[src/rtl/hdlc_rx_channel.sv]
// HDLC receive front end: line sampling, flag/abort detection, zero de-stuffing, byte assembly and framing.
// Optional RX_SYNC_EN inserts a two-flop synchronizer on Rx ahead of RxD.
module hdlc_rx_channel #(
   parameter int MIN_BYTES = 1
) (
   input  logic       Clk,
   input  logic       Rst,
   input  logic       Rx,
   input  logic       Rx_Enable,
   output logic       RxD,
   output logic       Rx_FlagDetect,
   output logic       Rx_AbortDetect,
   output logic       ZeroDetect,
   output logic       Rx_ValidFrame,
   output logic [7:0] Rx_Data,
   output logic       Rx_NewByte,
   output logic       Rx_EoF,
   output logic       Rx_AbortSignal,
   output logic       Rx_FrameError
);

   typedef enum logic {IDLE = 1'b0, FRAME = 1'b1} state_t;

   localparam logic [7:0] FLAG_PAT  = 8'h7E;
   localparam logic [7:0] ABORT_PAT = 8'hFE;  // newest bit at MSB: 0 followed by seven 1s
   localparam logic [7:0] MIN_B     = 8'(MIN_BYTES);

   state_t      state, next_state;
   logic        line_in;
   logic [6:0]  pattern;
   logic [7:0]  window;
   logic [2:0]  ones_cnt;
   logic [7:0]  dl_bit, dl_stf, dl_vld;
   logic        take_bit;
   logic [6:0]  shreg;
   logic [2:0]  bit_cnt;
   logic [7:0]  byte_cnt;
   logic        clr_cnt, close_frame, abort_frame;
   logic        eof_pend, err_pend;

`ifdef RX_SYNC_EN
   logic [1:0] sync;

   always_ff @(posedge Clk or negedge Rst) begin
      if (!Rst) sync <= 2'b00;
      else      sync <= {sync[0], Rx};
   end

   assign line_in = sync[1];
`else
   assign line_in = Rx;
`endif

   // Line sample and 8-bit window; the newest bit sits at the MSB
   assign window = {RxD, pattern};

   always_ff @(posedge Clk or negedge Rst) begin
      if (!Rst) begin
         RxD            <= 1'b0;
         pattern        <= 7'h7F;
         Rx_FlagDetect  <= 1'b0;
         Rx_AbortDetect <= 1'b0;
         ones_cnt       <= 3'd0;
      end else begin
         RxD            <= line_in;
         pattern        <= window[7:1];
         Rx_FlagDetect  <= Rx_Enable && (window == FLAG_PAT);
         Rx_AbortDetect <= Rx_Enable && (window == ABORT_PAT);
         if (RxD) ones_cnt <= (ones_cnt == 3'd7) ? ones_cnt : ones_cnt + 3'd1;
         else     ones_cnt <= 3'd0;
      end
   end

   // Exactly five ones then a zero is a stuffed bit; six ones belong to a flag or abort
   assign ZeroDetect = Rx_ValidFrame && !RxD && (ones_cnt == 3'd5);

   // Delay line: by the time a flag/abort is recognised its own bits are still inside it
   always_ff @(posedge Clk or negedge Rst) begin
      if (!Rst) begin
         dl_bit <= 8'h00;
         dl_stf <= 8'h00;
         dl_vld <= 8'h00;
      end else begin
         dl_bit <= {dl_bit[6:0], RxD};
         dl_stf <= {dl_stf[6:0], ZeroDetect};
         if (!Rx_Enable)
            dl_vld <= 8'h00;
         else if (Rx_FlagDetect || Rx_AbortDetect)
            dl_vld <= 8'h01;
         else
            dl_vld <= {dl_vld[6:0], 1'b1};
      end
   end

   assign take_bit = (state == FRAME) && Rx_Enable && dl_vld[7] && !dl_stf[7] &&
                     !Rx_FlagDetect && !Rx_AbortDetect;

   // Framing FSM
   always_ff @(posedge Clk or negedge Rst) begin
      if (!Rst) state <= IDLE;
      else      state <= next_state;
   end

   always_comb begin
      next_state  = state;
      clr_cnt     = 1'b0;
      close_frame = 1'b0;
      abort_frame = 1'b0;
      if (!Rx_Enable) begin
         next_state = IDLE;
      end else begin
         case (state)
            IDLE: begin
               if (Rx_FlagDetect) begin
                  next_state = FRAME;
                  clr_cnt    = 1'b1;
               end
            end
            FRAME: begin
               if (Rx_FlagDetect) begin
                  if (byte_cnt >= MIN_B) begin
                     next_state  = IDLE;
                     close_frame = 1'b1;
                  end else begin
                     clr_cnt = 1'b1;
                  end
               end else if (Rx_AbortDetect) begin
                  next_state  = IDLE;
                  abort_frame = 1'b1;
               end
            end
            default: next_state = IDLE;
         endcase
      end
   end

   assign Rx_ValidFrame = (state == FRAME);

   // Byte assembly, LSB first
   always_ff @(posedge Clk or negedge Rst) begin
      if (!Rst) begin
         shreg      <= 7'd0;
         bit_cnt    <= 3'd0;
         byte_cnt   <= 8'd0;
         Rx_Data    <= 8'd0;
         Rx_NewByte <= 1'b0;
      end else begin
         Rx_NewByte <= take_bit && (bit_cnt == 3'd7);
         if (clr_cnt || close_frame) begin
            bit_cnt  <= 3'd0;
            byte_cnt <= 8'd0;
         end else if (take_bit) begin
            shreg   <= {dl_bit[7], shreg[6:1]};
            bit_cnt <= bit_cnt + 3'd1;
            if (bit_cnt == 3'd7) begin
               Rx_Data  <= {dl_bit[7], shreg};
               byte_cnt <= (byte_cnt == 8'hFF) ? byte_cnt : byte_cnt + 8'd1;
            end
         end
      end
   end

   // End-of-frame signalling: EoF trails the ValidFrame fall by one cycle
   always_ff @(posedge Clk or negedge Rst) begin
      if (!Rst) begin
         eof_pend       <= 1'b0;
         err_pend       <= 1'b0;
         Rx_EoF         <= 1'b0;
         Rx_FrameError  <= 1'b0;
         Rx_AbortSignal <= 1'b0;
      end else begin
         eof_pend       <= close_frame;
         err_pend       <= close_frame && (bit_cnt != 3'd0);
         Rx_EoF         <= eof_pend && Rx_Enable;
         Rx_FrameError  <= err_pend && Rx_Enable;
         Rx_AbortSignal <= abort_frame;
      end
   end

endmodule
[config.mk]
export PLATFORM = asap7
export DESIGN_NAME = hdlc_rx_channel
export DESIGN_NICKNAME = d
export VERILOG_FILES = /design/src/rtl/hdlc_rx_channel.sv
export SDC_FILE = /design/constraint.sdc
export NUM_CORES = 1
export LEC_CHECK = 0
export BUFFER_PORTS_ARGS = -buffer_cell BUFx2_ASAP7_75t_R
export CAP_MARGIN = 0
export CORE_MARGIN = 1.2
export CORE_UTILIZATION = 34
export CORNER = TC
export DETAILED_ROUTE_END_ITERATION = 10
export PLACE_DENSITY = 0.53
export SYNTH_ARGS = -nofsm -noshare
export SYNTH_HDL_FRONTEND = slang
export SYNTH_SLANG_ARGS = --single-unit
[constraint.sdc]
# times in ps, capacitances in fF
create_clock -name Clk -period 360 [get_ports Clk]
set_clock_uncertainty 15 [all_clocks]
set_input_delay 0 -clock Clk [delete_from_list [all_inputs] [get_ports Clk]]
set_output_delay 0 -clock Clk [all_outputs]
set_load 1 [all_outputs]
Yosys cells after proc, flatten, opt, wreduce, memory -nomap -nowiden
Index checks and enable logic that the tools add are counted.
{"block": "op_classes", "n_eq_ne": 8, "reduce_logical": 25, "add_sub_neg": 3, "bitwise": 2, "magnitude_cmp": 1, "n_mux": 27}
{"operator": "$mux W8", "count": 6}
{"operator": "$eq A8 B8 Y1 const B", "count": 2}
{"operator": "$mux W1", "count": 15}
{"operator": "$logic_and A1 B1 Y1", "count": 13}
{"operator": "$mux W3", "count": 4}
{"operator": "$eq A3 B3 Y1 const B", "count": 3}
{"operator": "$add A8 B1 Y8 const B", "count": 1}
{"operator": "$eq A8 B7 Y1 const B", "count": 1}
{"operator": "$ge A8 B1 Y1 const B", "count": 1}
{"operator": "$add A3 B1 Y3 const B", "count": 2}
{"operator": "$reduce_and A3 Y1", "count": 2}
{"operator": "$logic_not A1 Y1", "count": 4}
{"operator": "$ne A2 B2 Y1 const B", "count": 2}
{"operator": "$pmux W1 S2", "count": 2}
{"operator": "$reduce_bool A2 Y1", "count": 2}
{"operator": "$reduce_bool A3 Y1", "count": 1}
{"operator": "$logic_or A1 B1 Y1", "count": 2}
{"operator": "$not A1 Y1", "count": 2}
{"operator": "$reduce_and A2 Y1", "count": 1}
{"block": "word_totals", "input_bits": 4, "ff_bits": 70, "out_inout_bits": 17, "word_cells": 85}

Depth between registers and ports, before layout
Gate-level depths: netlist of the first run.
{"block": "logic_depth", "depth_word": 8, "depth_mapped": 7, "ltp_nobuf": 5}

Worst setup path before layout of the first run
OpenSTA, ideal clock, no wires.
{"block": "synth_path", "path_kind": "flip-flop to flip-flop", "start": "register byte_cnt[0]", "end": "register byte_cnt[1]", "setup_ps": 27.1, "path_stages_with_launch": 7, "slack_ps": 71.1, "arrival_ps": 246.9, "synth_period_minus_slack_ps": 288.9, "path_buffers": 1, "cell_sequence": "DFFASRHQNx1 > BUFx6f > OR5x1 > OR3x1 > NOR3x2 > AOI21x1 > OAI22x1"}
{"block": "synth_via", "elab_chain_len": 8, "elab_cells_between_ends": 20}
{"element": "start, declared", "line_no": "37", "text": "logic [7:0] byte_cnt;"}
{"element": "start signal, assigned", "line_no": "157", "text": "byte_cnt <= (byte_cnt == 8'hFF) ? byte_cnt : byte_cnt + 8'd1;"}
{"element": "$ge A8 B1 Y1", "line_no": "121", "text": "if (byte_cnt >= MIN_B) begin"}
{"element": "$mux W1", "line_no": "121"}
{"element": "$mux W1", "line_no": "120", "text": "if (Rx_FlagDetect) begin"}
{"element": "$pmux W1 S2 or $mux W1 (tied branches)", "line_no": "112", "text": "case (state)"}
{"element": "$mux W1", "line_no": "109", "text": "if (!Rx_Enable) begin"}
{"element": "$logic_or A1 B1 Y1", "line_no": "149", "text": "if (clr_cnt || close_frame) begin"}
{"element": "$ne A2 B2 Y1 (no line) or $reduce_bool A2 Y1 (tied branches)"}
{"element": "$reduce_and A3 Y1 (no line)"}
Several ways; a longest one is shown, not always the timed one. The select of a mux whose other input is x is not followed.
A chain may end at the register's enable or synchronous reset.

Worst setup path in the final report of the first run
{"block": "layout_path", "start": "register Rx_FlagDetect", "end": "register byte_cnt[0]"}
{"block": "layout_via", "elab_chain_len": 6, "elab_cells_between_ends": 16}
{"element": "start, declared", "line_no": "11", "text": "output logic Rx_FlagDetect,"}
{"element": "start signal, assigned", "line_no": "67", "text": "Rx_FlagDetect <= Rx_Enable && (window == FLAG_PAT);"}
{"element": "$mux W1, on equally long branches", "line_no": "120, 114"}
{"element": "$pmux W1 S2 or $mux W1 (tied branches)", "line_no": "112"}
{"element": "$mux W1", "line_no": "109"}
{"element": "$logic_or A1 B1 Y1", "line_no": "149"}
{"element": "$ne A2 B2 Y1 (no line) or $reduce_bool A2 Y1 (tied branches)"}
{"element": "$reduce_and A3 Y1 (no line)"}
Several ways; a longest one is shown, not always the timed one.

==> impl_metrics.toml, run 1 <==
[clock_tree]
cts_tree = "done"
clk_pin_slew_ps = 23
cts-root-buf = "BUFx4"
clkLatencyLatePin_ps = 63
cts_max_level = 3
cts_buffers = 9
cts.sinks = 70
cts.path.max_buffers = 2

[global_route]
grt.total_usage_pct = 4.407
grt_pass1_vias = 2237
grt_first_pass_wirelength_mm = 1.020
overflow = 0
grt_max_degree = 67

[placement]
placement.io_buffers = 20
dp.cells = 398
dp_hpwl_um = 384
place_ws_ps = 55.06
gp_congestion = 0.5122

[yosys]
synth_area_um2 = 40.61
syn_inst = 234
ys_types = 26
ys_seq_area_share_pct = 65.35
ys_warn_count = 1
synth-seq-cells = 70
synth_area_per_cell_um2 = 0.1735

[cells_and_area]
nets = 351
antennaDiodeCount = 0
utilization_pct = 43.78
finalNonFillerCells = 430
fillerInstances = 607
syn_to_final_growth_pct = 23.23
post_route_cells_drive_above_1_share_pct = 24.72

[sta]
slew_violations = 0
finalCritPeriodShare_pct = 84.34
tightest_slew_ps = 111.6
period_minus_slack_ps = 303.6
fmax_mhz = 3294
hold_violations = 0
setup_violations = 0
relSlewSlack_pct = 65.11
final.setup.worst_slack_ps = 56.39
finalSetupTns_ps = 0
rsz0062_at_grt = "false"

[pwr]
leakage_nw = 31.36
max-vdd-ir-drop_mv = 2.385
design_power_total_mw = 0.3387
cellPowerDensity_nw_per_um2 = 6768
combPwrFrac_pct = 7.5
p_sw_share_pct = 32.72
p_sw_mw = 0.1108
internal-power_mw = 0.2278
p_clk_share_pct = 42.9
seq_power_share_pct = 49.6

[critical_path]
worstPathArrival_ps = 332
crit_fanout = 9
path_class = "register to register"
ff2ff_path_depth = 5
cp-start-kind = "register"
crit_path_end_kind = "register"
worstPathRequired_ps = 388

[route]
wire_per_inst_um = 1.402
route.detailed.drc = 0
ant_nets = 0
drt-pass1-iter-count = 4
wirelength_um = 603
vias = 2327
drtIter0Drc = 81
viasPerCell = 5.412

[job]
maxCapViolCount = 0

[die]
fp-row-count = 39
die_w_um = 13.33
core-area_um2 = 114.3
die_area_um2 = 177.6
initial_utilization_pct = 35.53
fp.dieH_um = 13.33
io_pins = 21

[worst_hold_path]
hp-class = "primary input to asynchronous set/reset pin"

[status]
outcome = "finished, final reports clean"
[path summary, 6_finish.rpt]
| path | start | to | slack, ps |
|---|---|---|---|
| worst max-delay path | Rx_FlagDetect$_DFF_PN0_ | byte_cnt[0]$_DFFE_PN0P_ | 56 |
| max in group asynchronous | Rst | pattern[1]$_DFF_PN1_ | 213 |
| worst max register to register | Rx_FlagDetect$_DFF_PN0_ | byte_cnt[0]$_DFFE_PN0P_ | 56 |
| worst min-delay path | Rst | pattern[5]$_DFF_PN1_ | 5 |
| worst min register to register | dl_bit[4]$_DFF_PN0_ | dl_bit[5]$_DFF_PN0_ | 29 |
| min in group Clk | Rx | RxD$_DFF_PN0_ | 6 |
[cell families after synthesis]
family	count (synthesis)	synth area share, %
xor+xnor	2	0.7899
compound gates	36	9.982
buf+inv	56	7.253
simple gates	69	16.52
flops	70	65.35
other cells	1	0.1077
[power groups by stage]
stage	Combinational, mW	Sequential (mW)	Clock [mW]
after floorplan	0.0158	0.172	0
after global placement	0.0219	0.173	0
after detailed placement	0.0220	0.173	0
after CTS	0.0254	0.168	0.149
after global routing	0.0275	0.168	0.157
final	0.0254	0.168	0.145
[repair_timing]
item,in CTS,in global routing
setup buffers,0,0
hold buffers,16,0
hold endpoints to repair,95,0
[cells in the mapped netlist]
cell type	number	share of area (%)
AND2x2	10	2.2
AND3x1	5	1.1
AND3x2	1	0.25
AND4x1	2	0.50
AND5x1	1	0.29
AND5x2	1	0.72
AO21x1	3	0.65
AOI21x1	10	2.9
BUFx2	3	0.54
BUFx3	2	0.43
BUFx6f	3	1.1
DFFASRHQNx1	70	65
INVx1	47	5.1
INVx2	1	0.14
NAND2x1	14	3.0
NOR2x1	17	3.7
NOR3x2	1	0.72
OA21x2	12	3.0
OAI21x1	7	2.0
OAI22x1	4	1.4
OR2x2	2	0.43
OR3x1	6	1.3
OR4x1	5	1.3
OR5x1	4	1.1
TIEHIx1	1	0.11
XNOR2x2	2	0.79
[stage by stage]
| stage | hold WS (ps) | cell area [um^2] |
|---|---|---|
| floorplan | -41.67 | 43.62 |
| global placement | -9.510 | 47.02 |
| detailed placement | -9.392 | 47.02 |
| CTS | 3.633 | 50.04 |
| global route | 4.090 | 50.04 |
| finish | 5.173 | 50.04 |
[critical path, stage by stage, from the launching register on]
cell	delay (ps)
DFFASRHQNx1	71
NAND2x1	19
OR5x1	53
OR4x1	72
OR3x1	44
OAI21x1	9
[final cells by class]
type | count | area, um^2 | area share (%)
repair buffers | 41 | 3.222 | 6.439
clock buffers | 10 | 0.9914 | 1.981
tie cells | 70 | 3.062 | 6.119
flip-flops and latches | 70 | 26.54 | 53.03
clock inverters | 6 | 0.7582 | 1.515
multi-input cells | 107 | 11.08 | 22.14
well taps | 78 | 2.274 | 4.545
inverters | 48 | 2.114 | 4.225
[sequential cells by signal, indices dropped and copies added (netlist names), 7 cells and up]
signal	flops
Rx_Data	8
dl_vld	8
dl_stf	8
byte_cnt	8
shreg	7
dl_bit	8
pattern	7
[routing by layer]
layer  share of wire [%]  wire [um]  up-vias  GRT usage [%]
M7                     0          0        -              0
M6                     0          0        0              0
M5                   1.8         11        0          1.369
M4                   6.8         41       13          1.908
M3                    47        282       86          8.117
M2                    44        266     1340          10.36
M1                     -          -      888              -
[cell usage in the layout, fill, tap and decap left out, types with 5 or more instances in the layout]
cell type    instances
BUFx2               36
AND3x1               5
AOI21x1             10
AND2x2              10
OR3x1                6
DFFASRHQNx1         70
NAND2x1             14
NOR2x1              17
OA21x2              12
TIEHIx1             70
BUFx4                9
OR4x1                5
OAI21x1              7
INVx1               47
Power figures use the tool's default switching activity.
==> run 2, diff against run 1 <==
Clock period 360 ps to 280 ps, I/O delays scaled along.
==> run 2 against run 1 <==
Effect of this change:
- global-route usage rose by 0.28 points
- non-clock buffer count rose by 19
- via count rose by 1.9%
- largest cell class unchanged
- die area did not move
- first-iteration DRC count fell by 26%
- combinational power rose by 39%
- worst hold slack improved by 0.85 ps
- critical endpoint is now byte_cnt[3]$_DFFE_PN0P_
- power rose by 33%
- largest power group unchanged
- highest routed layer unchanged
==> impl_metrics.toml, run 2 (synthesis results as in run 1) <==
[status]
outcome = "finished, final reports clean"

[route]
viasPerCell = 5.292
wire_per_inst_um = 1.386
drt-pass1-iter-count = 3
wl_m2_um = 273
vias = 2371
wl_m4_um = 37
ant_nets = 0
wirelength_um = 621
drtIter0Drc = 60
route.detailed.drc = 0
dr_wl_m3_um = 299

[pwr]
max-vdd-ir-drop_mv = 4.449
design_power_total_mw = 0.4509
cellPowerDensity_nw_per_um2 = 8741
leakage_nw = 35.16

[cells_and_area]
syn_to_final_growth_pct = 27.04
nets = 370
fillerInstances = 603
utilization_pct = 45.13
antennaDiodeCount = 0
post_route_cells_drive_above_1_share_pct = 28.38
layout_common_cells = "DFFASRHQNx1 (70), TIEHIx1 (70), INVx1 (47)"

[sta]
tightest_slew_ps = 85.51
slew_violations = 0
relSlewSlack_pct = 73.28
setup_violations = 0
hold_violations = 0
period_minus_slack_ps = 273.0
finalCritPeriodShare_pct = 97.49
rsz0062_at_grt = "true"
final.setup.worst_slack_ps = 7.022
fmax_mhz = 3663
whs_ps = 6.025

[die]
initial_utilization_pct = 35.53
fp.dieH_um = 13.33
core-area_um2 = 114.3
die_w_um = 13.33
io_pins = 21
fp-row-count = 39
die_area_um2 = 177.6

[placement]
placement.io_buffers = 20
dp_hpwl_um = 437.2
place_ws_ps = 2.684
gp_congestion = 0.5356

[job]
maxCapViolCount = 0

[critical_path]
cp-start-kind = "register"
path_class = "register to register"
worstPathRequired_ps = 320
worstPathArrival_ps = 313
crit_path_end_kind = "register"
crit_fanout = 3
ff2ff_path_depth = 7

[clock_tree]
cts_buffers = 9
clk_pin_slew_ps = 22
cts-root-buf = "BUFx4"
cts_max_level = 3
cts.sinks = 70
cts.path.max_buffers = 2
cts_resized = 0
cts_tree = "done"
clkLatencyLatePin_ps = 62

[global_route]
grt_first_pass_wirelength_mm = 1.086
grt_pass1_vias = 2400
overflow = 0
grt_max_degree = 42
grt.total_usage_pct = 4.690

[worst_hold_path]
hp-class = "primary input to asynchronous set/reset pin"
==> run 2: changes by cell type in the layout (fill, tap and decap cells not counted), sizes merged <==
cell / change
CKINVDC: -1
BUF: +20
INV: -1
==> run 2: power by group <==
part           internal, mW  total, mW  switching, mW
Combinational        0.0124     0.0352         0.0227
Sequential            0.209      0.215        0.00627
Clock                0.0946      0.201          0.106
==> run 2: area by class of cell <==
class                   instances  area (um^2)  area share, %
well taps                      78        2.274          4.409
tie cells                      70        3.062          5.936
flip-flops and latches         70        26.54          51.44
clock inverters                 4       0.3499         0.6783
clock buffers                  11        1.327          2.572
multi-input cells             107        11.08          21.48
repair buffers                 60        4.841          9.384
inverters                      48        2.114          4.098
==> run 2: worst paths after layout <==
check	slack, ps	startpoint	end
worst max-delay path	7	Rx_AbortDetect$_DFF_PN0_	byte_cnt[3]$_DFFE_PN0P_
worst min-delay path	6	Rst	err_pend$_DFF_PN0_
worst max register to register	7	Rx_AbortDetect$_DFF_PN0_	byte_cnt[3]$_DFFE_PN0P_
worst min register to register	28	dl_bit[4]$_DFF_PN0_	dl_bit[5]$_DFF_PN0_
max in group asynchronous	206	Rst	pattern[1]$_DFF_PN1_
min in group Clk	7	Rx	RxD$_DFF_PN0_
==> run 2: metrics by stage <==
stage | cells | TNS [ps] | cell area, um^2
finish | 448 | 0 | 51.58
global route | 448 | -1.866 | 51.58
CTS | 446 | 0 | 51.41
detailed placement | 415 | 0 | 48.57
global placement | 415 | 0 | 48.57
floorplan | 303 | -22.72 | 43.64
==> run 2: metal layers <==
metal / vias up / share of wire, % / global-route usage (%)
M7: - / 0 / 0
M6: 0 / 0 / 0
M5: 0 / 1.6 / 1.186
M4: 11 / 6.0 / 2.240
M3: 73 / 48 / 9.049
M2: 1362 / 44 / 10.59
M1: 925 / - / -
==> run 2: repair_timing <==
action | 4_1_cts | 5_1_grt
setup buffers | 0 | 2
cloned | 0 | 0
setup endpoints to repair | 1 | 2
hold buffers | 16 | 0
pin swaps | 2 | 4
endpoints found under the hold margin | 96 | 0
==> run 2: worst max-delay path: stages, from the launching register on <==
cell and delay [ps]:
DFFASRHQNx1 66, INVx2 11, OR5x1 51, BUFx3 23, OR5x1 49, BUFx3 22, AOI21x1 16, OAI21x1 12
==> run 3, diff against run 2 <==
Settings changed: CORE_UTILIZATION 34 to 53, PLACE_DENSITY 0.53 to 0.74.
==> run 3 against run 2 <==
Effect of this change:
- global-route usage up 1.6 points
- clock power down 19%
- register-to-register slack about the same
- combinational power down 4%
- critical path type unchanged
- largest cell class unchanged
- highest routed layer unchanged
==> impl_metrics.toml, run 3 (synthesis results as in run 1) <==
[status]
outcome = "finished, final reports clean"

[route]
drt-pass1-iter-count = 2
ant_nets = 0
viasPerCell = 5.616
wirelength_um = 590
drtIter0Drc = 77
route.detailed.drc = 0
wire_per_inst_um = 1.366
vias = 2426

[sta]
finalCritPeriodShare_pct = 97.83
relSlewSlack_pct = 61.47
tightest_slew_ps = 123.3
period_minus_slack_ps = 273.9
final.setup.worst_slack_ps = 6.067
slew_violations = 0
fmax_mhz = 3651
rsz0062_at_grt = "true"
setup_violations = 0
finalSetupTns_ps = 0
hold_violations = 0

[critical_path]
crit_path_end_kind = "register"
ff2ff_path_depth = 5
r2r-start = "dl_stf[7]$_DFF_PN0_"
r2r_slack_ps = 6
rr_endpoint = "byte_cnt[0]$_DFFE_PN0P_"
worstPathArrival_ps = 302
crit_fanout = 7
worstPathRequired_ps = 308
cp-start-kind = "register"
path_class = "register to register"

[placement]
placement.io_buffers = 20
dp_hpwl_um = 406.6
placed_cell_area_um2 = 47.92
gp_congestion = 0.5331
place_ws_ps = -1.710

[clock_tree]
clkLatencyLatePin_ps = 63
clk_pin_slew_ps = 35
cts.path.max_buffers = 2
cts_buffers = 9
cts-root-buf = "BUFx2"
cts_max_level = 3
cts_tree = "done"
cts.sinks = 70

[pwr]
max-vdd-ir-drop_mv = 1.988
cellPowerDensity_nw_per_um2 = 8111
leakage_nw = 34.63
design_power_total_mw = 0.4112

[global_route]
grt_first_pass_wirelength_mm = 1.012
overflow = 0
grt_use_m3_pct = 12.82
busiest_layer = "M2"
m2_usage_pct = 13.93
grt.total_usage_pct = 6.340
gr-usage-m4_pct = 1.917
grt_pass1_vias = 2292
grt_max_degree = 56

[die]
die_area_um2 = 124.4
fp-row-count = 31
die_w_um = 11.15
fp.dieH_um = 11.15
initial_utilization_pct = 55.80
core-area_um2 = 72.77
io_pins = 21

[cells_and_area]
syn_to_final_growth_pct = 24.85
post_route_cells_drive_above_1_share_pct = 28.65
utilization_pct = 69.67
fin_area_um2 = 50.69
antennaDiodeCount = 0
layout_common_cells = "DFFASRHQNx1 (70), TIEHIx1 (70), INVx1 (47)"
fillerInstances = 393
nets = 369

[worst_hold_path]
hp-class = "primary input to asynchronous set/reset pin"

[job]
maxCapViolCount = 0
-- run 3: cell types whose count changed in the layout (fill, tap and decap cells not counted), sizes merged --
| cell | change |
|---|---|
| BUF | -1 |
| INV | +1 |
-- run 3: metal layers --
layer / vias up / routed length, um
M4: 16 / 52
M1: 924 / -
M7: - / 0
M6: 0 / 0
M2: 1371 / 221
M5: 0 / 13
M3: 115 / 302
-- run 3: worst max-delay path by stage --
stage,depth (start not counted),end,slack (ps),start
6_report,5,byte_cnt[0]$_DFFE_PN0P_,6,dl_stf[7]$_DFF_PN0_
3_3_place_gp,7,byte_cnt[2]$_DFFE_PN0P_,1,Rx_FlagDetect$_DFF_PN0_
5_1_grt,5,byte_cnt[0]$_DFFE_PN0P_,-3,dl_stf[7]$_DFF_PN0_
3_5_place_dp,7,byte_cnt[2]$_DFFE_PN0P_,-2,Rx_FlagDetect$_DFF_PN0_
2_1_floorplan,6,byte_cnt[0]$_DFFE_PN0P_,-6,byte_cnt[1]$_DFFE_PN0P_
4_1_cts,5,byte_cnt[0]$_DFFE_PN0P_,3,Rx_FlagDetect$_DFF_PN0_
-- run 3: worst max-delay path, stage by stage (launching register included) --
cell and delay [ps]:
DFFASRHQNx1 67, INVx1 15, OR5x1 53, OR4x2 57, OR3x1 37, OAI21x1 9
-- run 3: power breakdown --
group / switching, mW / leakage, nW / internal (mW)
clock: 0.105 / 1.42 / 0.0582
combinational: 0.0223 / 21.7 / 0.0115
sequential: 0.00670 / 11.5 / 0.208
-- run 3: timing repair --
action | 4_1_cts | 5_1_grt
endpoints found under the setup margin | 3 | 8
setup buffers | 0 | 3
endpoints found under the hold margin | 99 | 1
hold buffers | 15 | 1
cloned | 0 | 0
pin swaps | 4 | 1
resized for setup | 0 | 1
-- run 3: final cells by class --
type,count,area [um^2],area share (%)
clock inverters,5,0.3937,0.7765
inverters,48,2.114,4.170
flip-flops and latches,70,26.54,52.34
well taps,62,1.808,3.566
clock buffers,11,0.9331,1.841
multi-input cells,107,11.10,21.89
repair buffers,59,4.753,9.376
tie cells,70,3.062,6.040
-- run 3: stage by stage --
stage          std cells  hold WS (ps)
2_1_floorplan        303        -41.67
3_3_place_gp         397        -9.606
3_5_place_dp         397        -9.528
4_1_cts              428        0.2350
5_1_grt              432         1.533
6_report             432         4.946
